Note: the PDK is modified. The flow below ran on ASAP7 with modified .lib files, in which the cells' delays, pin capacitances and power were randomly rescaled. The results are therefore not those of the original ASAP7. The other PDK files (.lef, .gds, wire RC) are unchanged.

$ cat src/rtl/snn_pkg.sv
// Shared defaults and helpers for the LIF oscillator network: widths, threshold,
// saturating clamp and the weight-address mapping.
package snn_pkg;

  localparam int SNN_N_NEURONS  = 4;
  localparam int SNN_V_WIDTH    = 8;
  localparam int SNN_W_WIDTH    = 8;
  localparam int SNN_THRESH     = 128;
  localparam int SNN_LEAK_SHIFT = 3;
  localparam int SNN_REFRAC     = 4;

  // Clamp a signed sum into the unsigned membrane range [0, 2^vw-1].
  function automatic logic [31:0] sat_u(input logic signed [31:0] x, input int vw);
    logic signed [31:0] vmax;
    vmax = (32'sd1 <<< vw) - 32'sd1;
    if (x < 0)         return 32'd0;
    else if (x > vmax) return 32'(vmax);
    else               return 32'(x);
  endfunction

  // Flat weight index: row = destination neuron, column = source neuron.
  function automatic int widx(input int dst, input int src, input int n);
    return dst * n + src;
  endfunction

endpackage

$ cat src/rtl/lif_neuron.sv
// One leaky integrate-and-fire neuron: membrane register, refractory counter and
// registered spike. Synaptic input arrives pre-summed from the parent network.
module lif_neuron
  import snn_pkg::*;
#(
  parameter int V_WIDTH    = SNN_V_WIDTH,
  parameter int SW         = SNN_V_WIDTH + 4,
  parameter int THRESH     = SNN_THRESH,
  parameter int LEAK_SHIFT = SNN_LEAK_SHIFT,
  parameter int REFRAC     = SNN_REFRAC
) (
  input  logic                 clk,
  input  logic                 rst_n,
  input  logic                 ena,
  input  logic [V_WIDTH-1:0]   bias,
  input  logic signed [SW-1:0] syn_in,
  output logic                 spike,
  output logic                 spike_next,
  output logic [V_WIDTH-1:0]   v_out
);

  localparam int RW = (REFRAC > 0) ? $clog2(REFRAC + 1) : 1;
  localparam logic [V_WIDTH:0] TH = (V_WIDTH + 1)'(THRESH);

  logic [V_WIDTH-1:0]   v_q;
  logic [RW-1:0]        refrac_q;
  logic signed [SW-1:0] sum;
  logic [V_WIDTH-1:0]   v_next;
  logic                 fire;

  always_comb begin
    sum = $signed({{(SW - V_WIDTH){1'b0}}, v_q})
        - $signed({{(SW - V_WIDTH){1'b0}}, v_q >> LEAK_SHIFT})
        + $signed({{(SW - V_WIDTH){1'b0}}, bias})
        + syn_in;
    v_next     = V_WIDTH'(sat_u(32'(sum), V_WIDTH));
    fire       = ({1'b0, v_next} >= TH);
    spike_next = ena && (refrac_q == '0) && fire;
  end

  // ena low freezes v and refrac but still clears the pulse so it never repeats.
  always_ff @(posedge clk or negedge rst_n) begin
    if (!rst_n) begin
      v_q      <= '0;
      refrac_q <= '0;
      spike    <= 1'b0;
    end else if (!ena) begin
      spike <= 1'b0;
    end else if (refrac_q != '0) begin
      v_q      <= '0;
      refrac_q <= refrac_q - 1'b1;
      spike    <= 1'b0;
    end else if (fire) begin
      v_q      <= '0;
      refrac_q <= RW'(REFRAC);
      spike    <= 1'b1;
    end else begin
      v_q   <= v_next;
      spike <= 1'b0;
    end
  end

  assign v_out = v_q;

endmodule

$ cat src/rtl/snn_oscillator_net.sv
// N-neuron LIF network with a programmable signed all-to-all coupling matrix.
// Owns the weight file, per-neuron synaptic adders and the spike-cycle counter.
module snn_oscillator_net
  import snn_pkg::*;
#(
  parameter int N_NEURONS  = SNN_N_NEURONS,
  parameter int V_WIDTH    = SNN_V_WIDTH,
  parameter int W_WIDTH    = SNN_W_WIDTH,
  parameter int THRESH     = SNN_THRESH,
  parameter int LEAK_SHIFT = SNN_LEAK_SHIFT,
  parameter int REFRAC     = SNN_REFRAC
) (
  input  logic                           clk,
  input  logic                           rst_n,
  input  logic                           ena,
  input  logic [N_NEURONS*V_WIDTH-1:0]   bias_in,
  input  logic                           cfg_we,
  input  logic [$clog2(N_NEURONS*N_NEURONS)-1:0] cfg_addr,
  input  logic [W_WIDTH-1:0]             cfg_wdata,
  output logic [N_NEURONS-1:0]           spike_out,
  output logic                           spike_any,
  output logic [7:0]                     spike_count
);

  localparam int AW = $clog2(N_NEURONS * N_NEURONS);
  localparam int SW = V_WIDTH + $clog2(N_NEURONS) + 2;

  // Sized to the full address space so any cfg_addr is a legal index.
  logic signed [W_WIDTH-1:0] w_q [2**AW];
  logic signed [SW-1:0]      syn [N_NEURONS];
  logic [N_NEURONS-1:0]      spike_next;
  logic [V_WIDTH-1:0]        v_dbg [N_NEURONS];

  always_ff @(posedge clk or negedge rst_n) begin
    if (!rst_n) begin
      for (int k = 0; k < 2**AW; k++) w_q[k] <= '0;
    end else if (cfg_we) begin
      w_q[cfg_addr] <= cfg_wdata;
    end
  end

  // Coupling uses registered spikes, so a spike reaches its targets one edge later.
  always_comb begin
    for (int i = 0; i < N_NEURONS; i++) begin
      syn[i] = '0;
      for (int j = 0; j < N_NEURONS; j++) begin
        if (j != i && spike_out[j]) syn[i] = syn[i] + SW'(w_q[widx(i, j, N_NEURONS)]);
      end
    end
  end

  for (genvar g = 0; g < N_NEURONS; g++) begin : g_neuron
    lif_neuron #(
      .V_WIDTH    (V_WIDTH),
      .SW         (SW),
      .THRESH     (THRESH),
      .LEAK_SHIFT (LEAK_SHIFT),
      .REFRAC     (REFRAC)
    ) u_neuron (
      .clk        (clk),
      .rst_n      (rst_n),
      .ena        (ena),
      .bias       (bias_in[g*V_WIDTH +: V_WIDTH]),
      .syn_in     (syn[g]),
      .spike      (spike_out[g]),
      .spike_next (spike_next[g]),
      .v_out      (v_dbg[g])
    );
  end

  always_ff @(posedge clk or negedge rst_n) begin
    if (!rst_n)                   spike_count <= '0;
    else if (ena && |spike_next)  spike_count <= spike_count + 8'd1;
  end

  assign spike_any = |spike_out;

endmodule
$ cat config.mk
export PLATFORM = asap7
export DESIGN_NAME = snn_oscillator_net
export DESIGN_NICKNAME = d
export VERILOG_FILES = /design/src/rtl/snn_pkg.sv /design/src/rtl/lif_neuron.sv /design/src/rtl/snn_oscillator_net.sv
export SDC_FILE = /design/constraint.sdc
export NUM_CORES = 1
export LEC_CHECK = 0
export ABC_AREA = 0
export BC_NLDM_LIB_FILES = /design/modified/asap7sc7p5t_AO_RVT_FF_nldm_211120.lib /design/modified/asap7sc7p5t_INVBUF_RVT_FF_nldm_220122.lib /design/modified/asap7sc7p5t_OA_RVT_FF_nldm_211120.lib /design/modified/asap7sc7p5t_SIMPLE_RVT_FF_nldm_211120.lib /design/modified/asap7sc7p5t_SEQ_RVT_FF_nldm_220123.lib
export BUFFER_PORTS_ARGS = -buffer_cell BUFx4_ASAP7_75t_R
export CAP_MARGIN = 10
export CELL_PAD_IN_SITES_DETAIL_PLACEMENT = 0
export CELL_PAD_IN_SITES_GLOBAL_PLACEMENT = 1
export CORE_ASPECT_RATIO = 0.5
export CORE_MARGIN = 1
export CORE_UTILIZATION = 47
export CORNER = BC
export CTS_CLUSTER_DIAMETER = 40
export DETAILED_ROUTE_END_ITERATION = 6
export PLACE_DENSITY_LB_ADDON = 0.05
export SLEW_MARGIN = 10
export SYNTH_ARGS = -nofsm -noshare
export SYNTH_HDL_FRONTEND = slang
export SYNTH_SLANG_ARGS = --single-unit
$ cat constraint.sdc
# times in ps, capacitances in fF
create_clock -name clk -period 1340 [get_ports clk]
set_input_delay 201 -clock clk [delete_from_list [all_inputs] [get_ports clk]]
set_output_delay 201 -clock clk [all_outputs]
set_load 3 [all_outputs]
$ cat asap7_excerpts/config.mk
# From asap7/config.mk (excerpt)
# A value set with ?= is a default, which the design's own settings replace.
export DONT_USE_CELLS          = *x1p*_ASAP7* *xp*_ASAP7*
export DONT_USE_CELLS          += SDF* ICG*
export PLACE_DENSITY ?= 0.60
export MIN_ROUTING_LAYER       ?= M2
export MIN_CLK_ROUTING_LAYER   ?= M4
export MAX_ROUTING_LAYER       ?= M7
$ cat asap7_excerpts/tech.lef
# From asap7/lef/asap7_tech_1x_201209.lef (excerpt)
LAYER M1
  TYPE ROUTING ;
  DIRECTION VERTICAL ;
  PITCH 0.036 ;
  WIDTH 0.018 ;
END M1
LAYER M2
  TYPE ROUTING ;
  DIRECTION HORIZONTAL ;
  WIDTH 0.018 ;
  PITCH 0.045 0.036 ;
END M2
LAYER M3
  TYPE ROUTING ;
  DIRECTION VERTICAL ;
  PITCH 0.036 ;
  WIDTH 0.018 ;
END M3
LAYER M4
  TYPE ROUTING ;
  DIRECTION HORIZONTAL ;
  PITCH 0.048 ;
  WIDTH 0.024 ;
END M4
LAYER M5
  TYPE ROUTING ;
  DIRECTION VERTICAL ;
  PITCH 0.048 ;
  WIDTH 0.024 ;
END M5
LAYER M6
  TYPE ROUTING ;
  DIRECTION HORIZONTAL ;
  PITCH 0.064 ;
  WIDTH 0.032 ;
END M6
LAYER M7
  TYPE ROUTING ;
  DIRECTION VERTICAL ;
  PITCH 0.064 ;
  WIDTH 0.032 ;
  TYPE ROUTING ;
  DIRECTION VERTICAL ;
END M7
# From asap7/lef/asap7sc7p5t_28_R_1x_220121a.lef (excerpt)
SITE asap7sc7p5t
  CLASS CORE ;
  SIZE 0.054 BY 0.270 ;
END asap7sc7p5t
$ cat asap7_excerpts/setRC.tcl
# From asap7/setRC.tcl (excerpt)
# kohm/um and fF/um, for estimates until the routed wires are extracted.
set_layer_rc -layer M2 -resistance 4.62311E-02 -capacitance 1.84542E-01
set_layer_rc -layer M3 -resistance 3.63251E-02 -capacitance 1.53955E-01
set_layer_rc -layer M4 -resistance 2.03083E-02 -capacitance 1.89434E-01
set_layer_rc -layer M5 -resistance 1.93005E-02 -capacitance 1.71593E-01
set_layer_rc -layer M6 -resistance 1.18619E-02 -capacitance 1.76146E-01
set_layer_rc -layer M7 -resistance 1.25311E-02 -capacitance 1.47030E-01
set_wire_rc -signal -resistance 3.23151E-02 -capacitance 1.73323E-01
set_wire_rc -clock -resistance 5.13971E-02 -capacitance 1.44549E-01
$ cat asap7_excerpts/modified/cells.lib
/* modified .lib (not the original values) */
/* Excerpt of the modified library that the flow read. Cells: for some kinds of gate, the type with
   the most total area after synthesis of run 1. It also covers part of the worst setup path after
   layout of run 1. Delay tables are given for some arcs of that path, cut to the rows and columns
   near its slews and loads. Of an arc's conditions, only those that set its delay on the path are
   kept. Further tables are examples, with their first few index points only. All files have the
   units and conditions of the first. Everything else is left out. */
/* /design/modified/asap7sc7p5t_AO_RVT_FF_nldm_211120.lib (modified) */
library (asap7sc7p5t_AO_RVT_FF_nldm_211120) {
  delay_model : table_lookup;
  capacitive_load_unit (1,ff);
  leakage_power_unit : "1pW";
  time_unit : "1ps";
  voltage_unit : "1V";
  input_threshold_pct_fall : 50;
  input_threshold_pct_rise : 50;
  nom_voltage : 0.77;
  output_threshold_pct_fall : 50;
  output_threshold_pct_rise : 50;
  slew_lower_threshold_pct_fall : 10;
  slew_lower_threshold_pct_rise : 10;
  slew_upper_threshold_pct_fall : 90;
  slew_upper_threshold_pct_rise : 90;
  lu_table_template (delay_template_7x7_x1) {
    variable_1 : input_net_transition;
    variable_2 : total_output_net_capacitance;
  }
  cell (AO21x1_ASAP7_75t_R) {
    area : 0.08748;
    leakage_power () {
      value : 52.4897;
    }
    pin (Y) {
      direction : output;
      function : "(A1 * A2) + (B)";
      timing () {
        related_pin : "A2";
        timing_sense : positive_unate;
        timing_type : combinational;
        cell_fall (delay_template_7x7_x1) {
          index_1 ("10, 20");
          index_2 ("5.76, 11.52, 23.04");
          values ( \
            "19.6862, 29.193, 48.0884", \
            "21.5753, 31.0968, 49.9922" \
          );
        }
      }
    }
    pin (A1) {
      direction : input;
      capacitance : 0.620008;
      rise_capacitance : 0.620008;
      fall_capacitance : 0.611597;
    }
    pin (A2) {
      direction : input;
      capacitance : 0.634173;
      rise_capacitance : 0.634173;
      fall_capacitance : 0.634001;
    }
    pin (B) {
      direction : input;
      capacitance : 0.634463;
      rise_capacitance : 0.626818;
      fall_capacitance : 0.634463;
    }
  }
}
/* /design/modified/asap7sc7p5t_INVBUF_RVT_FF_nldm_220122.lib (modified) */
library (asap7sc7p5t_INVBUF_RVT_FF_nldm_211120) {
  lu_table_template (delay_template_7x7_x1) {
    variable_1 : input_net_transition;
    variable_2 : total_output_net_capacitance;
  }
  cell (BUFx2_ASAP7_75t_R) {
    area : 0.0729;
    leakage_power () {
      value : 64.3642;
    }
    pin (Y) {
      direction : output;
      function : "A";
    }
    pin (A) {
      direction : input;
      capacitance : 0.761695;
      rise_capacitance : 0.761695;
      fall_capacitance : 0.761252;
    }
  }
  cell (BUFx3_ASAP7_75t_R) {
    area : 0.08748;
    pin (Y) {
      direction : output;
      function : "A";
      timing () {
        related_pin : "A";
        timing_sense : positive_unate;
        timing_type : combinational;
        cell_fall (delay_template_7x7_x1) {
          index_1 ("80, 160");
          index_2 ("23.04, 46.08");
          values ( \
            "44.1923, 61.0526", \
            "53.2946, 70.039" \
          );
        }
      }
    }
    pin (A) {
      direction : input;
      capacitance : 0.915437;
      rise_capacitance : 0.915243;
      fall_capacitance : 0.915437;
    }
  }
  cell (INVx1_ASAP7_75t_R) {
    area : 0.04374;
    leakage_power () {
      value : 26.7453;
    }
    pin (Y) {
      direction : output;
      function : "!A";
      timing () {
        related_pin : "A";
        timing_sense : negative_unate;
        timing_type : combinational;
        cell_fall (delay_template_7x7_x1) {
          index_1 ("10, 20, 40, 80");
          index_2 ("0.72, 1.44, 2.88, 5.76");
          values ( \
            "6.38326, 8.57165, 12.2793, 19.4126", \
            "8.03671, 10.973, 15.5076, 22.9491", \
            "10.0991, 14.058, 20.1898, 29.4299", \
            "12.5346, 17.847, 25.9427, 38.4771" \
          );
        }
      }
    }
    pin (A) {
      direction : input;
      capacitance : 0.96404;
      rise_capacitance : 0.963986;
      fall_capacitance : 0.96404;
    }
  }
}
/* /design/modified/asap7sc7p5t_OA_RVT_FF_nldm_211120.lib (modified) */
library (asap7sc7p5t_OA_RVT_FF_nldm_211120) {
  lu_table_template (delay_template_7x7_x1) {
    variable_1 : input_net_transition;
    variable_2 : total_output_net_capacitance;
  }
  cell (OA21x2_ASAP7_75t_R) {
    area : 0.10206;
    leakage_power () {
      value : 101.818;
    }
    pin (Y) {
      direction : output;
      function : "(A1 * B) + (A2 * B)";
    }
    pin (A1) {
      direction : input;
      capacitance : 0.667826;
      rise_capacitance : 0.65893;
      fall_capacitance : 0.667826;
    }
    pin (A2) {
      direction : input;
      capacitance : 0.700369;
      rise_capacitance : 0.700369;
      fall_capacitance : 0.700295;
    }
    pin (B) {
      direction : input;
      capacitance : 0.687227;
      rise_capacitance : 0.687227;
      fall_capacitance : 0.679592;
    }
  }
  cell (OAI21x1_ASAP7_75t_R) {
    area : 0.11664;
    pin (Y) {
      direction : output;
      function : "(!A1 * !A2) + (!B)";
      timing () {
        related_pin : "B";
        timing_sense : negative_unate;
        timing_type : combinational;
        when : "(!A1 * A2)";
        cell_rise (delay_template_7x7_x1) {
          index_1 ("20, 40, 80");
          index_2 ("1.44, 2.88, 5.76, 11.52");
          values ( \
            "8.54417, 11.1459, 15.2972, 22.4049", \
            "11.3043, 14.8532, 20.3627, 28.7884", \
            "15.0728, 19.801, 27.281, 38.6222" \
          );
        }
      }
    }
    pin (A1) {
      direction : input;
      capacitance : 1.33835;
      rise_capacitance : 1.33835;
      fall_capacitance : 1.32291;
    }
    pin (A2) {
      direction : input;
      capacitance : 1.16523;
      rise_capacitance : 1.16382;
      fall_capacitance : 1.16523;
    }
    pin (B) {
      direction : input;
      capacitance : 1.4892;
      rise_capacitance : 1.48853;
      fall_capacitance : 1.4892;
    }
  }
}
/* /design/modified/asap7sc7p5t_SIMPLE_RVT_FF_nldm_211120.lib (modified) */
library (asap7sc7p5t_SIMPLE_RVT_FF_nldm_250407) {
  lu_table_template (delay_template_7x7) {
    variable_1 : input_net_transition;
    variable_2 : total_output_net_capacitance;
  }
  power_lut_template (power_template_7x7) {
    variable_1 : input_transition_time;
    variable_2 : total_output_net_capacitance;
  }
  cell (AND2x2_ASAP7_75t_R) {
    area : 0.08748;
    cell_leakage_power : 83.1644;
    leakage_power () {
      value : 83.1644;
    }
    pin (Y) {
      direction : output;
      function : "(A * B)";
    }
    pin (A) {
      direction : input;
      capacitance : 0.735185;
      rise_capacitance : 0.735185;
      fall_capacitance : 0.720507;
    }
    pin (B) {
      direction : input;
      capacitance : 0.750114;
      rise_capacitance : 0.748981;
      fall_capacitance : 0.750114;
    }
  }
  cell (AND3x1_ASAP7_75t_R) {
    area : 0.08748;
    pin (Y) {
      direction : output;
      function : "(A * B * C)";
      timing () {
        related_pin : "C";
        timing_sense : positive_unate;
        timing_type : combinational;
        cell_rise (delay_template_7x7) {
          index_1 ("5, 10, 20");
          index_2 ("0.72, 1.44, 2.88");
          values ( \
            "21.418, 24.6743, 30.2394", \
            "22.255, 25.5054, 31.0736", \
            "23.7533, 27.0145, 32.5977" \
          );
        }
      }
    }
    pin (A) {
      direction : input;
      capacitance : 0.849319;
      rise_capacitance : 0.848149;
      fall_capacitance : 0.849319;
    }
    pin (B) {
      direction : input;
      capacitance : 0.796181;
      rise_capacitance : 0.796181;
      fall_capacitance : 0.781659;
    }
    pin (C) {
      direction : input;
      capacitance : 0.839042;
      rise_capacitance : 0.839042;
      fall_capacitance : 0.823521;
    }
  }
  cell (FAx1_ASAP7_75t_R) {
    area : 0.20412;
    cell_leakage_power : 133.796;
    leakage_power () {
      value : 133.796;
    }
    pin (CON) {
      direction : output;
      function : "(!A * !B) + (!A * !CI) + (!B * !CI)";
      timing () {
        related_pin : "CI";
        timing_sense : negative_unate;
        timing_type : combinational;
        when : "(!A * B)";
        cell_rise (delay_template_7x7) {
          index_1 ("10, 20, 40, 80");
          index_2 ("2.88, 5.76, 11.52");
          values ( \
            "23.2611, 36.446, 62.6056", \
            "25.9646, 39.1976, 65.4363", \
            "31.5525, 44.7916, 71.0771", \
            "40.9373, 56.1355, 82.4914" \
          );
        }
      }
      internal_power () {
        related_pin : "CI";
        rise_power (power_template_7x7) {
          index_1 ("5, 10, 20");
          index_2 ("0.72, 1.44, 2.88");
          values ( \
            "0.665279, 0.669861, 0.673236", \
            "0.655489, 0.662674, 0.668879", \
            "0.640084, 0.650563, 0.660729" \
          );
        }
      }
    }
    pin (SN) {
      direction : output;
      function : "(A * B * !CI) + (A * !B * CI) + (!A * B * CI) + (!A * !B * !CI)";
    }
    pin (A) {
      direction : input;
      capacitance : 2.92189;
      rise_capacitance : 2.92189;
      fall_capacitance : 2.9192;
    }
    pin (B) {
      direction : input;
      capacitance : 3.20603;
      rise_capacitance : 3.20136;
      fall_capacitance : 3.20603;
    }
    pin (CI) {
      direction : input;
      capacitance : 2.36134;
      rise_capacitance : 2.35813;
      fall_capacitance : 2.36134;
    }
  }
  cell (NAND2x1_ASAP7_75t_R) {
    area : 0.08748;
    cell_leakage_power : 34.3207;
    leakage_power () {
      value : 34.3207;
    }
    pin (Y) {
      direction : output;
      function : "(!A) + (!B)";
      timing () {
        related_pin : "B";
        timing_sense : negative_unate;
        timing_type : combinational;
        cell_fall (delay_template_7x7) {
          index_1 ("5, 10, 20");
          index_2 ("0.72, 1.44, 2.88, 5.76");
          values ( \
            "5.07962, 6.60964, 9.56679, 15.401", \
            "6.2146, 8.04685, 11.0664, 16.9149", \
            "7.52647, 9.95867, 13.8238, 19.9753" \
          );
        }
      }
    }
    pin (A) {
      direction : input;
      capacitance : 1.38109;
      rise_capacitance : 1.38109;
      fall_capacitance : 1.338;
    }
    pin (B) {
      direction : input;
      capacitance : 1.3831;
      rise_capacitance : 1.38104;
      fall_capacitance : 1.3831;
    }
  }
  cell (NOR2x1_ASAP7_75t_R) {
    area : 0.08748;
    cell_leakage_power : 32.5698;
    leakage_power () {
      value : 32.5698;
    }
    pin (Y) {
      direction : output;
      function : "(!A * !B)";
      timing () {
        related_pin : "A";
        timing_sense : negative_unate;
        timing_type : combinational;
        cell_rise (delay_template_7x7) {
          index_1 ("5, 10");
          index_2 ("0.72, 1.44, 2.88");
          values ( \
            "4.8051, 6.14292, 8.75952", \
            "5.6682, 7.04872, 9.67841" \
          );
        }
      }
    }
    pin (A) {
      direction : input;
      capacitance : 1.1657;
      rise_capacitance : 1.12644;
      fall_capacitance : 1.1657;
    }
    pin (B) {
      direction : input;
      capacitance : 1.18148;
      rise_capacitance : 1.18148;
      fall_capacitance : 1.17939;
    }
  }
  cell (OR2x2_ASAP7_75t_R) {
    area : 0.08748;
    cell_leakage_power : 59.8074;
    leakage_power () {
      value : 59.8074;
    }
    pin (Y) {
      direction : output;
      function : "(A) + (B)";
    }
    pin (A) {
      direction : input;
      capacitance : 0.740614;
      rise_capacitance : 0.724349;
      fall_capacitance : 0.740614;
    }
    pin (B) {
      direction : input;
      capacitance : 0.737934;
      rise_capacitance : 0.737934;
      fall_capacitance : 0.737198;
    }
  }
  cell (OR3x1_ASAP7_75t_R) {
    area : 0.08748;
    pin (Y) {
      direction : output;
      function : "(A) + (B) + (C)";
      timing () {
        related_pin : "A";
        timing_sense : positive_unate;
        timing_type : combinational;
        cell_fall (delay_template_7x7) {
          index_1 ("20, 40, 80, 160");
          index_2 ("0.72, 1.44, 2.88, 5.76");
          values ( \
            "27.378, 30.5433, 35.8255, 44.9933", \
            "32.9012, 36.1739, 41.5921, 50.9456", \
            "41.1133, 44.4523, 49.909, 59.2998", \
            "53.5735, 57.1677, 62.8552, 72.3497" \
          );
        }
      }
    }
    pin (A) {
      direction : input;
      capacitance : 0.843267;
      rise_capacitance : 0.843267;
      fall_capacitance : 0.841682;
    }
    pin (B) {
      direction : input;
      capacitance : 0.791011;
      rise_capacitance : 0.775883;
      fall_capacitance : 0.791011;
    }
    pin (C) {
      direction : input;
      capacitance : 0.833686;
      rise_capacitance : 0.81678;
      fall_capacitance : 0.833686;
    }
  }
  cell (TIEHIx1_ASAP7_75t_R) {
    area : 0.04374;
    cell_leakage_power : 0.691877;
    leakage_power () {
      value : 0.691877;
    }
    pin (H) {
      direction : output;
      function : "1";
    }
  }
  cell (XNOR2x1_ASAP7_75t_R) {
    area : 0.17496;
    pin (Y) {
      direction : output;
      function : "(A * B) + (!A * !B)";
      timing () {
        related_pin : "B";
        timing_sense : positive_unate;
        timing_type : combinational;
        when : "A";
        cell_fall (delay_template_7x7) {
          index_1 ("20, 40");
          index_2 ("0.72, 1.44");
          values ( \
            "22.8515, 25.1221", \
            "28.4249, 30.7657" \
          );
        }
      }
    }
    pin (A) {
      direction : input;
      capacitance : 1.71484;
      rise_capacitance : 1.66931;
      fall_capacitance : 1.71484;
    }
    pin (B) {
      direction : input;
      capacitance : 1.73322;
      rise_capacitance : 1.71865;
      fall_capacitance : 1.73322;
    }
  }
  cell (XNOR2x2_ASAP7_75t_R) {
    area : 0.16038;
    cell_leakage_power : 129.667;
    leakage_power () {
      value : 129.667;
    }
    pin (Y) {
      direction : output;
      function : "(A * B) + (!A * !B)";
      internal_power () {
        related_pin : "B";
        rise_power (power_template_7x7) {
          index_1 ("5, 10");
          index_2 ("1.44, 2.88");
          values ( \
            "0.845632, 0.858977", \
            "0.837553, 0.8501" \
          );
        }
      }
    }
    pin (A) {
      direction : input;
      capacitance : 1.10388;
      rise_capacitance : 1.09735;
      fall_capacitance : 1.10388;
    }
    pin (B) {
      direction : input;
      capacitance : 1.03463;
      rise_capacitance : 1.03463;
      fall_capacitance : 0.936581;
    }
  }
}
/* /design/modified/asap7sc7p5t_SEQ_RVT_FF_nldm_220123.lib (modified) */
library (asap7sc7p5t_SEQ_RVT_FF_nldm_220123) {
  lu_table_template (delay_template_7x7) {
    variable_1 : input_net_transition;
    variable_2 : total_output_net_capacitance;
  }
  power_lut_template (passive_power_template_7x1) {
    variable_1 : input_transition_time;
  }
  cell (DFFASRHQNx1_ASAP7_75t_R) {
    area : 0.37908;
    leakage_power () {
      value : 93.4288;
    }
    pin (QN) {
      direction : output;
      function : "IQN";
      timing () {
        related_pin : "CLK";
        timing_sense : non_unate;
        timing_type : rising_edge;
        cell_fall (delay_template_7x7) {
          index_1 ("5, 10, 20");
          index_2 ("23.04, 46.08");
          values ( \
            "99.6584, 153.253", \
            "101.169, 154.744", \
            "103.966, 157.508" \
          );
        }
      }
    }
    pin (CLK) {
      direction : input;
      capacitance : 0.704413;
      rise_capacitance : 0.704413;
      fall_capacitance : 0.704141;
      internal_power () {
        when : "(!D * !RESETN * !SETN * !QN)";
        rise_power (passive_power_template_7x1) {
          index_1 ("5, 10");
          values ( \
            "0.35457, 0.34944" \
          );
        }
      }
    }
    pin (D) {
      direction : input;
      capacitance : 0.872801;
      rise_capacitance : 0.872801;
      fall_capacitance : 0.868715;
    }
    pin (RESETN) {
      direction : input;
      capacitance : 1.12407;
      rise_capacitance : 1.12407;
      fall_capacitance : 1.12042;
    }
    pin (SETN) {
      direction : input;
      capacitance : 1.63024;
      rise_capacitance : 1.62695;
      fall_capacitance : 1.63024;
    }
    ff (IQN,IQNN) {
      clear : "!SETN";
      clocked_on : "CLK";
      next_state : "!D";
      preset : "!RESETN";
    }
  }
}
The following results are with the modified .lib, not the original.
# Word level (Yosys, flattened, before mapping)
# Cells that the tools add are included.
[word_totals]
regBits = 184
elab_cells = 148
input_bits = 48
out_inout_bits = 13
[classes]
n_reduce_logical = 28
magnitude_cmp = 14
muxes = 51
bitwise_logic = 1
add_sub_neg = 25
[op_table]
columns = ["op", "count"]
rows = [
  ["12-bit two-way mux", 12],
  ["8-bit two-way mux", 17],
  ["128-bit bitwise mux", 1],
  ["12-bit by 8-bit adder with 12-bit output", 8],
  ["12-bit adder", 4],
  ["12-bit by 9-bit adder with 12-bit output", 4],
  ["12-bit by 9-bit > comparator with 1-bit output, second input constant", 4],
  ["12-bit by 1-bit < comparator with 1-bit output, second input constant", 4],
  ["8-bit by 5-bit subtractor with 9-bit output", 4],
  ["8-bit demux with 4-bit select", 1],
  ["8-bit greater-or-equal comparator, second input constant", 4],
  ["3-bit two-way mux", 8],
  ["3-bit logical NOT", 4],
  ["1-bit two-way mux", 12],
  ["3-bit nonzero test", 4],
  ["3-bit by 1-bit subtractor with 3-bit output, second input constant", 4],
  ["1-bit logical AND", 10],
  ["8-bit by 1-bit adder with 8-bit output, second input constant", 1],
  ["2-bit AND reduction", 4],
  ["2-bit nonzero test", 4],
  ["4-bit OR reduction", 2],
  ["5-bit greater-or-equal comparator, second input constant", 1],
  ["5-bit by 1-bit < comparator with 1-bit output, second input constant", 1],
  ["4-bit inverter with 5-bit output", 1],
]

# Logic depth before layout (Yosys ltp)
# Gate-level depths: netlist of run 1.
[depth]
word_depth = 13
ltp_mapped = 36
mapped_depth_nobuf = 29

# Cells and area by module
# From an unflattened synthesis of run 1, not the netlist that was laid out.
[unflattened]
cells_unflattened = 1570
hier_area_um2 = 203.843
[by_module_without_submodules]
columns = ["mod", "instances", "area_each_um2", "cells_per_inst", "seq_area_each_um2"]
rows = [
  ["snn_oscillator_net", 1, 129.427, 1002, 39.424],
  ["lif_neuron", 4, 18.604, 142, 4.170],
]

# Worst setup path after synthesis of run 1
# Ideal clock, no wire load.
[synth_timing]
path_kind = "register to register"
startpoint = "register g_neuron[0].u_neuron.spike"
endpoint = "register spike_count[7]"
path_slack_ps = 387.8
setup_ps = 16.2
arrival_ps = 936.0
n_path_buf = 7
path_stages_with_launch = 37
period_less_slack_ps = 952.2
t_required_ps = 1323.8
path_cell_list = "DFFASRHQNx1 BUFx6f BUFx2 BUFx2 BUFx2 BUFx2 BUFx2 OR3x1 FAx1 XNOR2x2 AND2x2 XNOR2x2 FAx1 INVx1 FAx1 XOR2x2 AND2x2 XNOR2x2 FAx1 INVx1 FAx1 FAx1 INVx1 MAJx2 NOR2x1 INVx1 AND4x1 NAND2x1 AND4x1 OAI21x1 XNOR2x1 OA211x2 OR2x6 AO21x1 BUFx6f OR4x1 XNOR2x1"
[synth_via]
elab_chain_cells = 13
elab_cells_between_ends = 38
cone_classes = "9 x add/sub; 9 x order compare; 15 x mux; 5 x reduce/logical"
[synth_rtl]
columns = ["element", "line", "text"]
rows = [
  ["start: declaration", "lif_neuron.sv:17", "output logic spike,"],
  ["start signal: assignment", "lif_neuron.sv:46", "spike <= 1'b0;"],
  ["start signal: assignment", "lif_neuron.sv:48", "spike <= 1'b0;"],
  ["start signal: assignment", "lif_neuron.sv:52", "spike <= 1'b0;"],
  ["12-bit two-way mux", "snn_oscillator_net.sv:47", "if (j != i && spike_out[j]) syn[i] = syn[i] + SW'(w_q[widx(i, j, N_NEURONS)]);"],
  ["12-bit by 8-bit adder with 12-bit output", "snn_oscillator_net.sv:47", ""],
  ["12-bit two-way mux", "snn_oscillator_net.sv:47", ""],
  ["12-bit by 8-bit adder with 12-bit output", "snn_oscillator_net.sv:47", ""],
  ["12-bit two-way mux", "snn_oscillator_net.sv:47", ""],
  ["12-bit adder", "lif_neuron.sv:35", "+ syn_in;"],
  ["12-bit by 9-bit > comparator with 1-bit output", "snn_pkg.sv:17", "else if (x > vmax) return 32'(vmax);"],
  ["8-bit two-way mux", "snn_pkg.sv:17", ""],
  ["8-bit two-way mux", "snn_pkg.sv:16", "if (x < 0) return 32'd0;"],
  ["8-bit greater-or-equal comparator", "lif_neuron.sv:37", "fire = ({1'b0, v_next} >= TH);"],
  ["1-bit logical AND", "lif_neuron.sv:38", "spike_next = ena && (refrac_q == '0) && fire;"],
  ["4-bit OR reduction *", "snn_oscillator_net.sv:73", "else if (ena && |spike_next) spike_count <= spike_count + 8'd1;"],
  ["1-bit logical AND *", "snn_oscillator_net.sv:73", ""],
  ["end signal: assignment", "snn_oscillator_net.sv:73", ""],
  ["end: declaration", "snn_oscillator_net.sv:22", "output logic [7:0] spike_count"],
]
# Every way passes the cells marked *; elsewhere a longest branch is shown, timed or not.
# A chain may end at the register's enable or synchronous reset.

# Final worst setup path of run 1
# Same ends and word-level chain as after synthesis.

# The excerpt's cells in the synthesized netlist of run 1
[synth_cells_by_type]
columns = ["cell_type", "count", "total_area_um2"]
rows = [
  ["DFFASRHQNx1", 148, 56.104],
  ["FAx1", 88, 17.963],
  ["XNOR2x2", 75, 12.028],
  ["AO21x1", 120, 10.498],
  ["NOR2x1", 110, 9.623],
  ["NAND2x1", 98, 8.573],
  ["OA21x2", 83, 8.471],
  ["INVx1", 178, 7.786],
  ["BUFx2", 77, 5.613],
  ["OR2x2", 58, 5.074],
  ["OAI21x1", 33, 3.849],
  ["AND2x2", 43, 3.762],
  ["OR3x1", 35, 3.062],
  ["AND3x1", 30, 2.624],
  ["XNOR2x1", 6, 1.050],
  ["TIEHIx1", 1, 0.044],
  ["types not in the excerpt (26)", 231, 32.280],
  ["total", 1414, 188.403],
]

# Cell delays on the worst setup path of the routed design of run 1
# Extracted parasitics: loads include the wires, and delays are computed at the effective capacitance, not at the whole load.
[layout_path_start]
path_kind = "register to register"
launch_clk_at_ps = 64.1
[layout_arcs]
columns = ["cell_type", "pins", "edge_in_out", "wire_delay_in_ps", "input_slew_ps", "fanout", "load_cap_fF", "cell_delay_ps"]
rows = [
  ["DFFASRHQNx1", "CLK->QN", "rise->fall", 0.0, 10.9, 27, 26.40, 106.3],
  ["BUFx3", "A->Y", "fall->fall", 5.4, 148.2, 31, 31.81, 52.6],
  ["OR3x1", "A->Y", "fall->fall", 2.6, 61.3, 1, 2.46, 44.3],
  ["FAx1", "CI->CON", "fall->rise", 0.2, 22.9, 3, 4.60, 34.5],
  ["INVx1", "A->Y", "rise->fall", 0.2, 60.8, 2, 1.51, 16.3],
  ["OR2x2", "B->Y", "fall->fall", 0.1, 21.3, 1, 1.69, 26.6],
  ["MAJx2", "C->Y", "fall->fall", 0.1, 11.4, 1, 0.69, 17.5],
  ["OA22x2", "B1->Y", "fall->fall", 0.1, 6.9, 4, 3.49, 20.8],
  ["XOR2x2", "B->Y", "fall->rise", 0.2, 14.0, 1, 1.45, 34.8],
  ["NAND2x1", "B->Y", "rise->fall", 0.1, 12.3, 1, 0.97, 7.2],
  ["XNOR2x2", "B->Y", "fall->rise", 0.1, 12.8, 2, 3.67, 33.3],
  ["INVx1", "A->Y", "rise->fall", 1.3, 21.4, 2, 3.28, 16.8],
  ["[... 6 more ...]", "--", "--", "--", "--", "--", "--", "--"],
  ["MAJx2", "C->Y", "fall->fall", 0.3, 51.9, 1, 1.72, 25.8],
  ["MAJx2", "C->Y", "fall->fall", 0.2, 9.8, 1, 2.43, 19.8],
  ["FAx1", "CI->CON", "fall->rise", 0.1, 10.4, 2, 3.00, 23.8],
  ["FAx1", "CON->SN", "rise->fall", 0.0, 42.8, 1, 1.70, 17.0],
  ["OAI21x1", "B->Y", "fall->rise", 0.1, 33.2, 4, 5.13, 17.0],
  ["OR2x2", "A->Y", "rise->rise", 0.5, 36.9, 2, 1.75, 28.4],
  ["AND3x1", "C->Y", "rise->rise", 0.1, 11.8, 1, 1.44, 25.7],
  ["NAND2x1", "B->Y", "rise->fall", 0.1, 17.4, 3, 3.29, 13.9],
  ["OA211x2", "C->Y", "fall->fall", 0.2, 20.1, 2, 2.04, 30.5],
  ["AO21x1", "A2->Y", "fall->fall", 0.3, 11.9, 7, 7.28, 22.1],
  ["OR4x1", "C->Y", "fall->fall", 0.9, 29.2, 1, 1.83, 41.1],
  ["XNOR2x1", "B->Y", "fall->fall", 0.2, 20.0, 1, 1.00, 23.7],
]
[layout_capture]
arrival_ps = 984.7
t_required_ps = 1397.5
path_slack_ps = 412.8

The following results are with the modified .lib, not the original.
==> out/metrics.yaml, run 1 <==
cells_and_area:
  nets: 1702
  syn2layout_area_growth_pct: 10.2
  fillers: 2056
  final_cell_mix: "INVx1, DFFASRHQNx1, TIEHIx1"
  final_area_um2: 208
  antenna_cells: 0
  drive_gt1_share_pct: 29.3
  final_common_cell: "INVx1"
placement:
  place_hpwl_um: 2870
  dpl_cell_area_um2: 199
  io_buffers: 60
  post-place-ws_ps: 416
  place.gp.congestion: 0.578
pwr:
  internal_power_w: 0.000974
  p_sw_share_pct: 51.7
  clockPowerShare_pct: 10.8
  seq_power_share_pct: 15.8
  vdd_drop_max_mv: 2.65
  power_switching_w: 0.00104
  combPwrFrac_pct: 73.4
  p_per_area_nw_per_um2: 9720
  p_leak_nw: 89.5
yosys:
  ys_types: 42
  synthFlopType: "DFFASRHQNx1"
  synthCells: 1414
  ys_seq_area_share_pct: 29.8
  syn_area_per_cell_um2: 0.133
  synth-seq-cells: 148
  yosys_warnings: 1
  synthArstFlopShare_pct: 100
  syn_area_um2: 188
hold_path:
  holdCritStartpoint: "g_neuron[1].u_neuron.v_out[6]"
  min_path_cells: 1
  hp-class: "flop to flop"
clock_tree:
  clk_pin_slew_worst_paths_ps: 12
  cts_setup_buffers: 0
  cts_sinks: 148
  cts_tree: "done"
  cts-root-buf: "BUFx8"
  ctsResizeCount: 0
  clk_latency_ps: 67
  cts_max_level: 4
  cts_made_buffers: 17
  clock_path_buffers: 2
  cts_hold_buf: 0
sta:
  period_minus_slack_ps: 927
  setup_viol: 0
  tns_ps: 0
  worst_pin_slew_ps: 281
  slew_viol_final: 0
  setup_ws_ps: 413
  skew_ps: 9.10
  rsz0062_at_grt: "false"
  fin_crit_sh_pct: 69.2
  hold_viol: 0
  relSlewSlack_pct: 12.3
  max_clock_freq_mhz: 1080
status:
  run_status: "finished, final reports clean"
setup_path:
  reg2reg_depth: 28
  startpoint_type: "flop"
  crit_arrival_ps: 985
  path_common_cell: "FAx1"
  crit_slowest_cell: "DFFASRHQNx1"
  slowest_delay_ps: 106
  worstSetupStartpoint: "g_neuron[0].u_neuron.spike"
  crit_fanout: 31
  r2r_slack_ps: 413
  required_ps: 1397
  end_kind: "flop"
  path_class: "flop to flop"
  reg2reg_from: "g_neuron[0].u_neuron.spike"
grt:
  grt_max_degree: 91
  grt_pass1_wl_um: 6130
  grt_use_total_pct: 9.79
  grt_pass1_vias: 11600
  grt-ovfl-total: 0
detailed_routing:
  ant_nets: 0
  drt_pass1_iterations: 3
  drtIter0Drc: 315
  wl_m4_um: 289
  viasPerCell: 7.46
  avgRoutedWirePerCell_um: 2.27
  num_vias: 12800
  wl_um: 3880
  wl_m2_um: 1740
  wl_m3_um: 1790
  drc: 0
floorplanning:
  io_pins: 61
  start_util_pct: 47.5
  row_count: 52
  fp.dieH_um: 16.2
  dieArea_um2: 490
  fp.dieW_um: 30.3
  core_um2: 397
flow_run:
  drv_cap: 0
## kinds of logic (layout without fill, tap and decap cells)
| family | count (synthesis) | count (layout) | share of synthesized area, % |
|---|---|---|---|
| AO/OA/AOI/OAI | 329 | 329 | 20.0 |
| XOR/XNOR | 103 | 103 | 8.81 |
| adder cells (fa/ha/maj) | 130 | 130 | 12.5 |
| buffers and inverters | 260 | 278 | 7.45 |
| flip-flops | 148 | 148 | 29.8 |
| other | 1 | 148 | 0.0232 |
| AND/OR/NAND/NOR | 443 | 443 | 21.5 |
## power groups by stage
stage,clock network (W),registers [W],logic [W]
global route,0.000226,0.000325,0.00155
global placement,0,0.000322,0.00147
finish,0.000218,0.000320,0.00148
detailed placement,0,0.000323,0.00149
CTS,0.000221,0.000320,0.00149
floorplan,0,0.000305,0.00139
## path summary, 6_finish.rpt
check                                                 to
min in group asynchronous                 spike_count[6]
setup reg to reg                          spike_count[7]
hold / removal             g_neuron[1].u_neuron.v_out[6]
setup / recovery                          spike_count[7]
max in group asynchronous                       w_q[113]
hold reg to reg            g_neuron[1].u_neuron.v_out[6]
## flip-flops by register name, indices dropped and copies added, names as in the netlist
name / flops
w_q: 96
g_neuron.u_neuron.refrac_q: 12
g_neuron.u_neuron.v_out: 28
spike_count: 8
g_neuron.u_neuron.spike: 4
## per-layer routing
layer	share of wire, %	global-route usage (%)	vias to the layer above
M7	0	0	-
M6	0	0	0
M5	1.7	1.68	0
M4	7.5	2.62	68
M3	46	18.2	554
M2	45	25.5	7478
M1	-	-	4656
## critical path, delay by kind of cell (launching register included)
kind / cells / cell delay [ps]
XOR/XNOR: 5 / 171
buffers and inverters: 3 / 86
AND/OR/NAND/NOR: 8 / 207
flip-flops: 1 / 106
AO/OA/AOI/OAI: 4 / 90
adder cells (fa/ha/maj): 8 / 246
## synth_stat cells, drive strengths merged, types with 19 or more instances
cell type  count  area, um2
AND2          43       3.76
AND3          30       2.62
AND4          19       1.94
AO21         120       10.5
BUF           81       6.20
DFFASRHQN    148       56.1
FA            88       18.0
INV          179       7.84
MAJ           42       5.51
NAND2         98       8.57
NOR2         110       9.62
OA21          83       8.47
OAI21         33       3.85
OR2           59       5.25
OR3           35       3.06
OR4           22       2.25
XNOR2         81       13.1
XOR2          22       3.53
## through the flow
stage          utilization (%)  cells  hold slack, ps  total power (W)
5_1_grt                   52.3   1710            41.1          0.00210
3_5_place_dp              50.2   1678            40.3          0.00181
6_report                  52.3   1710            40.7          0.00202
2_1_floorplan                -   1561            38.8          0.00169
4_1_cts                   52.3   1710            40.4          0.00203
3_3_place_gp              50.2   1678            40.0          0.00179
## area by class of cell
cell class / count / area (um2) / share of cell area, %
Sequential cell: 148 / 56.1 / 27.0
Clock buffer: 21 / 6.69 / 3.22
Multi-Input combinational cell: 1005 / 118 / 57.0
Inverter: 179 / 7.84 / 3.78
Tie cell: 148 / 6.47 / 3.12
Timing Repair Buffer: 67 / 6.79 / 3.27
Tap cell: 131 / 3.82 / 1.84
Clock inverter: 11 / 1.60 / 0.773
Power figures use the tool's default switching activity.
==> inputs of run 2 (changes only) <==
- CORE_UTILIZATION: 47 -> 46
- clock period: 1340 -> 820 ps (I/O delays scaled with it)
The following results are with the modified .lib, not the original.
==> out/metrics.yaml, run 2 (same netlist as run 1, synthesis figures left out) <==
setup_path:
  path_common_cell: "FAx1"  # unchanged
  end_kind: "flop"  # unchanged
  r2r_end: "spike_count[7]"  # unchanged
  crit_arrival_ps: 861  # was 985 ps
  crit_fanout: 7  # was 31
  cp.depth: 29  # was 28
  slowest_delay_ps: 51  # was 106 ps
  path_class: "flop to flop"  # unchanged
  crit_slowest_cell: "DFFASRHQNx1"  # unchanged
  required_ps: 877  # was 1397 ps
  r2r_slack_ps: 17  # was 413 ps
  reg2reg_from: "g_neuron[0].u_neuron.spike"  # unchanged
  startpoint_type: "flop"  # unchanged
  reg2reg_depth: 29  # was 28
  critPathTopFamily: "simple AND/OR/NAND/NOR gates"  # was adder cells
  path_buf_inv: 4  # was 3
floorplanning:
  fp.dieW_um: 30.6  # was 30.3 um
  dieArea_um2: 499  # was 490 um2
  row_count: 52  # unchanged
  fp.dieH_um: 16.3  # was 16.2 um
  start_util_pct: 47.0  # was 47.5%
  io_pins: 61  # unchanged
  core_um2: 401  # was 397 um2
clock_tree:
  cts_max_level: 4  # unchanged
  cts_hold_buf: 0  # unchanged
  clk_latency_ps: 68  # was 67 ps
  clock_path_buffers: 2  # unchanged
  clk_pin_slew_worst_paths_ps: 12  # about the same
  cts-root-buf: "BUFx8"  # unchanged
  cts_made_buffers: 17  # unchanged
  cts_sinks: 148  # unchanged
  cts_tree: "done"  # unchanged
sta:
  relSlewSlack_pct: 8.35  # was 12.3%
  fin_crit_sh_pct: 98.0  # was 69.2%
  max_clock_freq_mhz: 1240  # was 1080 MHz
  period_minus_slack_ps: 803  # was 927 ps
  skew_ps: 8.89  # was 9.10 ps
  tns_ps: 0  # unchanged
  slew_viol_final: 0  # unchanged
  hold_viol: 0  # unchanged
  rsz0062_at_grt: "true"  # was false
  setup_viol: 0  # unchanged
  worst_pin_slew_ps: 293  # was 281 ps
grt:
  grt_use_total_pct: 9.56  # was 9.79%
  grt_pass1_vias: 11600  # about the same
  grt-ovfl-total: 0  # unchanged
  use_m2_pct: 25.9  # was 25.5%
  grt-busiest-layer: "M2"  # unchanged
  grt_pass1_wl_um: 6070  # was 6130 um
  m3_usage_pct: 17.2  # was 18.2%
  grt_max_degree: 80  # was 91
  grt_util_m4_pct: 2.20  # was 2.62%
cells_and_area:
  syn2layout_area_growth_pct: 12.6  # was 10.2%
  largest_reg_flops: 96  # unchanged
  regMostFlops: "w_q"  # unchanged
  fillers: 2144  # was 2056
  drive_gt1_share_pct: 31.3  # was 29.3%
  final_common_cell: "INVx1"  # unchanged
  final_cell_mix: "INVx1, DFFASRHQNx1, TIEHIx1"  # unchanged
  nets: 1744  # was 1702
  antenna_cells: 0  # unchanged
placement:
  place_hpwl_um: 2910  # was 2870 um
  place.gp.congestion: 0.592  # was 0.578
  io_buffers: 60  # unchanged
hold_path:
  min_path_cells: 1  # unchanged
  holdCritStartpoint: "g_neuron[1].u_neuron.v_out[6]"  # unchanged
  min_to: "g_neuron[1].u_neuron.v_out[6]"  # unchanged
  hp-class: "flop to flop"  # unchanged
detailed_routing:
  avgRoutedWirePerCell_um: 2.22  # was 2.27 um
  wl_m3_um: 1740  # was 1790 um
  wl_m2_um: 1760  # was 1740 um
  viasPerCell: 7.40  # was 7.46
  wl_um: 3890  # was 3880 um
  num_vias: 13000  # was 12800
  ant_nets: 0  # unchanged
  drtIter0Drc: 398  # was 315
  wl_m4_um: 331  # was 289 um
  drc: 0  # unchanged
  drt_pass1_iterations: 4  # was 3
status:
  run_status: "finished, final reports clean"  # unchanged
pwr:
  p_leak_nw: 93.7  # was 89.5 nW
  p_total_w: 0.00342  # was 0.00202 W
  p_per_area_nw_per_um2: 16100  # was 9720 nW/um2
  vdd_drop_max_mv: 4.31  # was 2.65 mV
flow_run:
  drv_cap: 0  # unchanged
run 2: worst reg2reg max path: cells and delay by family, from the launching register on:
kind / cells / stage delay, ps
AO/OA/AOI/OAI: 3 / 59
XOR/XNOR: 6 / 205
adder cells (fa/ha/maj): 7 / 198
buffers and inverters: 4 / 71
flip-flops: 1 / 51
AND/OR/NAND/NOR: 9 / 213
run 2: timing repair:
action	CTS	global route
gates resized for setup	2	4
cloned	0	1
setup endpoints to repair	6	6
setup buffers	4	24
pin swaps	6	33
run 2: layout make-up:
type / instances / area [um2] / area share (%)
multi-input cells: 1005 / 118 / 55.7
flip-flops and latches: 148 / 56.1 / 26.4
repair buffers: 109 / 11.1 / 5.24
inverters: 179 / 7.86 / 3.70
clock buffers: 21 / 6.74 / 3.17
tie cells: 148 / 6.47 / 3.05
well taps: 131 / 3.82 / 1.80
clock inverters: 11 / 1.79 / 0.845
run 2: power by group:
part           internal, W  switching, W  total, W
clock             0.000176      0.000190  0.000366
sequential        0.000382      0.000134  0.000516
combinational      0.00111       0.00142   0.00253
run 2: metal layers:
layer | vias to the layer above | part of all wire [%]
M6 | 0 | 0
M5 | 0 | 1.6
M1 | 4742 | -
M3 | 635 | 45
M4 | 64 | 8.5
M7 | - | 0
M2 | 7525 | 45
run 2: worst max-delay path by stage:
stage / start / slack [ps] / endpoint
2_1_floorplan: g_neuron[0].u_neuron.spike / -59 / spike_count[7]
3_3_place_gp: g_neuron[0].u_neuron.spike / -0.7 / spike_count[7]
3_5_place_dp: g_neuron[0].u_neuron.spike / -11 / spike_count[7]
4_1_cts: g_neuron[0].u_neuron.spike / 3 / spike_count[7]
5_1_grt: g_neuron[0].u_neuron.spike / -4 / spike_count[7]
6_report: g_neuron[0].u_neuron.spike / 17 / spike_count[7]
run 2: per-stage QoR:
stage               hold slack [ps]  cell area, um2  setup WS (ps)  util, %  std cells
floorplan                      38.8             196          -59.3        -       1561
global placement               40.3             200         -0.728     50.0       1690
detailed placement             41.5             200          -11.3     50.0       1690
CTS                            41.6             209           3.08     52.2       1726
global route                   43.5             212          -3.91     52.9       1752
finish                         41.7             212           16.5     52.9       1752
==> inputs of run 3 (changes only) <==
- CORE_UTILIZATION: 46 -> 31
The following results are with the modified .lib, not the original.
==> out/metrics.yaml, run 3 (same netlist as run 1, synthesis figures left out) <==
clock_tree:
  cts-root-buf: "BUFx8"  # unchanged
  clk_pin_slew_worst_paths_ps: 11  # was 12 ps
  cts_hold_buf: 0  # unchanged
  clk_latency_ps: 69  # was 68 ps
  clock_path_buffers: 2  # unchanged
  cts_made_buffers: 17  # unchanged
  cts_sinks: 148  # unchanged
  cts_tree: "done"  # unchanged
  cts_max_level: 4  # unchanged
pwr:
  power_switching_w: 0.00172  # was 0.00175 W
  internal_power_w: 0.00163  # was 0.00167 W
  p_total_w: 0.00335  # was 0.00342 W
  p_per_area_nw_per_um2: 15900  # was 16100 nW/um2
  seq_power_share_pct: 15.4  # was 15.1%
  clockPowerShare_pct: 10.3  # was 10.7%
  combPwrFrac_pct: 74.3  # was 74.2%
  p_leak_nw: 91.6  # was 93.7 nW
  p_sw_share_pct: 51.4  # was 51.2%
  vdd_drop_max_mv: 4.19  # was 4.31 mV
detailed_routing:
  wl_um: 4410  # was 3890 um
  ant_nets: 0  # unchanged
  drc: 0  # unchanged
  drtIter0Drc: 311  # was 398
  avgRoutedWirePerCell_um: 2.50  # was 2.22 um
  num_vias: 13000  # about the same
  viasPerCell: 7.36  # was 7.40
  drt_pass1_iterations: 5  # was 4
sta:
  setup_viol: 0  # unchanged
  period_minus_slack_ps: 797  # was 803 ps
  setup_ws_ps: 22.8  # was 16.5 ps
  max_clock_freq_mhz: 1250  # was 1240 MHz
  worst_pin_slew_ps: 280  # was 293 ps
  hold_viol: 0  # unchanged
  fin_crit_sh_pct: 97.2  # was 98.0%
  whs_ps: 40.7  # was 41.7 ps
  rsz0062_at_grt: "true"  # unchanged
  skew_ps: 10.9  # was 8.89 ps
  relSlewSlack_pct: 12.6  # was 8.35%
  slew_viol_final: 0  # unchanged
setup_path:
  crit_fanout: 7  # unchanged
  end_kind: "flop"  # unchanged
  path_class: "flop to flop"  # unchanged
  r2r_slack_ps: 23  # was 17 ps
  reg2reg_depth: 30  # was 29
  reg2reg_from: "g_neuron[0].u_neuron.spike"  # unchanged
  slowest_delay_ps: 53  # was 51 ps
  crit_slowest_cell: "FAx1"  # was DFFASRHQNx1
  path_common_cell: "FAx1"  # unchanged
  r2r_end: "spike_count[7]"  # unchanged
  startpoint_type: "flop"  # unchanged
  required_ps: 879  # was 877 ps
  crit_arrival_ps: 856  # was 861 ps
grt:
  grt_pass1_vias: 11800  # was 11600
  grt_use_total_pct: 7.52  # was 9.56%
  grt-ovfl-total: 0  # unchanged
  grt_max_degree: 82  # was 80
  grt_pass1_wl_um: 6670  # was 6070 um
flow_run:
  drv_cap: 0  # unchanged
placement:
  place.detailed.instances: 1721  # was 1690
  post-place-ws_ps: -6.95  # was -11.3 ps
  io_buffers: 60  # unchanged
  place.gp.congestion: 0.550  # was 0.592
  place_hpwl_um: 3220  # was 2910 um
cells_and_area:
  layoutNonFillerInstCount: 1766  # was 1752
  final_cell_mix: "INVx1, DFFASRHQNx1, TIEHIx1"  # unchanged
  drive_gt1_share_pct: 30.5  # was 31.3%
  antenna_cells: 0  # unchanged
  multi_input_area_um2: 118  # about the same
  syn2layout_area_growth_pct: 11.6  # was 12.6%
  fillers: 2873  # was 2144
  nets: 1730  # was 1744
  final_common_cell: "INVx1"  # unchanged
  final_util_pct: 34.9  # was 52.9%
  seqCellArea_um2: 56.1  # unchanged
  largest_reg_flops: 96  # unchanged
  regMostFlops: "w_q"  # unchanged
floorplanning:
  core_um2: 602  # was 401 um2
  dieArea_um2: 716  # was 499 um2
  start_util_pct: 31.3  # was 47.0%
  io_pins: 61  # unchanged
  row_count: 64  # was 52
  fp.dieH_um: 19.4  # was 16.3 um
  fp.dieW_um: 36.9  # was 30.6 um
hold_path:
  holdCritStartpoint: "g_neuron[1].u_neuron.v_out[6]"  # unchanged
  hp-class: "flop to flop"  # unchanged
  min_to: "g_neuron[1].u_neuron.v_out[6]"  # unchanged
  min_path_cells: 1  # unchanged
status:
  run_status: "finished, final reports clean"  # unchanged
## run 3: cell count changes in the layout (fill, tap and decap cells not counted), sizes merged
cell	previous run	this run
CKINVDC	3	0
INV	187	185
BUF	130	119
## run 3: power groups by stage
stage	Clock, W	Sequential [W]	Combinational [W]
2_1_floorplan	0	0.000499	0.00229
3_3_place_gp	0	0.000523	0.00245
3_5_place_dp	0	0.000523	0.00246
4_1_cts	0.000352	0.000518	0.00248
5_1_grt	0.000360	0.000524	0.00261
6_report	0.000344	0.000516	0.00249
## run 3: per-stage QoR
step / setup TNS [ps] / area, um2
final: 0 / 210
after global routing: -1.56 / 210
after CTS: 0 / 209
after detailed placement: -17.9 / 201
after global placement: 0 / 201
after floorplan: -392 / 196
## run 3: layer usage
layer	global-route usage (%)	wire length, um	vias to the layer above
M7	0	0	-
M2	20.4	2140	7684
M4	1.67	229	74
M5	1.56	88	0
M6	0	0	0
M1	-	-	4713
M3	13.3	1950	526
## run 3: worst max path at each step
| stage | end | slack (ps) | start |
|---|---|---|---|
| 2_1_floorplan | spike_count[7] | -59 | g_neuron[0].u_neuron.spike |
| 3_3_place_gp | spike_count[7] | 7 | g_neuron[0].u_neuron.spike |
| 3_5_place_dp | spike_count[7] | -7 | g_neuron[0].u_neuron.spike |
| 4_1_cts | spike_count[7] | 6 | g_neuron[0].u_neuron.spike |
| 5_1_grt | spike_count[7] | -2 | g_neuron[0].u_neuron.spike |
| 6_report | spike_count[7] | 23 | g_neuron[0].u_neuron.spike |
## run 3: worst max-delay path, delay by kind of cell, from the launching register on
family / cells / cell delay [ps]
fa+ha+maj: 7 / 192
simple gates: 9 / 209
flops: 1 / 40
buf+inv: 5 / 86
xor+xnor: 6 / 198
compound gates: 3 / 58
## run 3: timing repair
item | 4_1_cts | 5_1_grt
setup endpoints to repair | 3 | 8
gates cloned | 0 | 1
setup buffers | 3 | 11
pin swaps | 7 | 16
gates resized for setup | 1 | 5
## run 3: layout make-up
type | count | share of cell area, %
tap | 161 | 2.23
timing repair buffer | 95 | 4.49
tie | 148 | 3.08
clock inverter | 6 | 0.208
multi-input combinational | 1005 | 56.3
clock buffer | 24 | 3.31
inverter | 179 | 3.73
sequential | 148 | 26.7
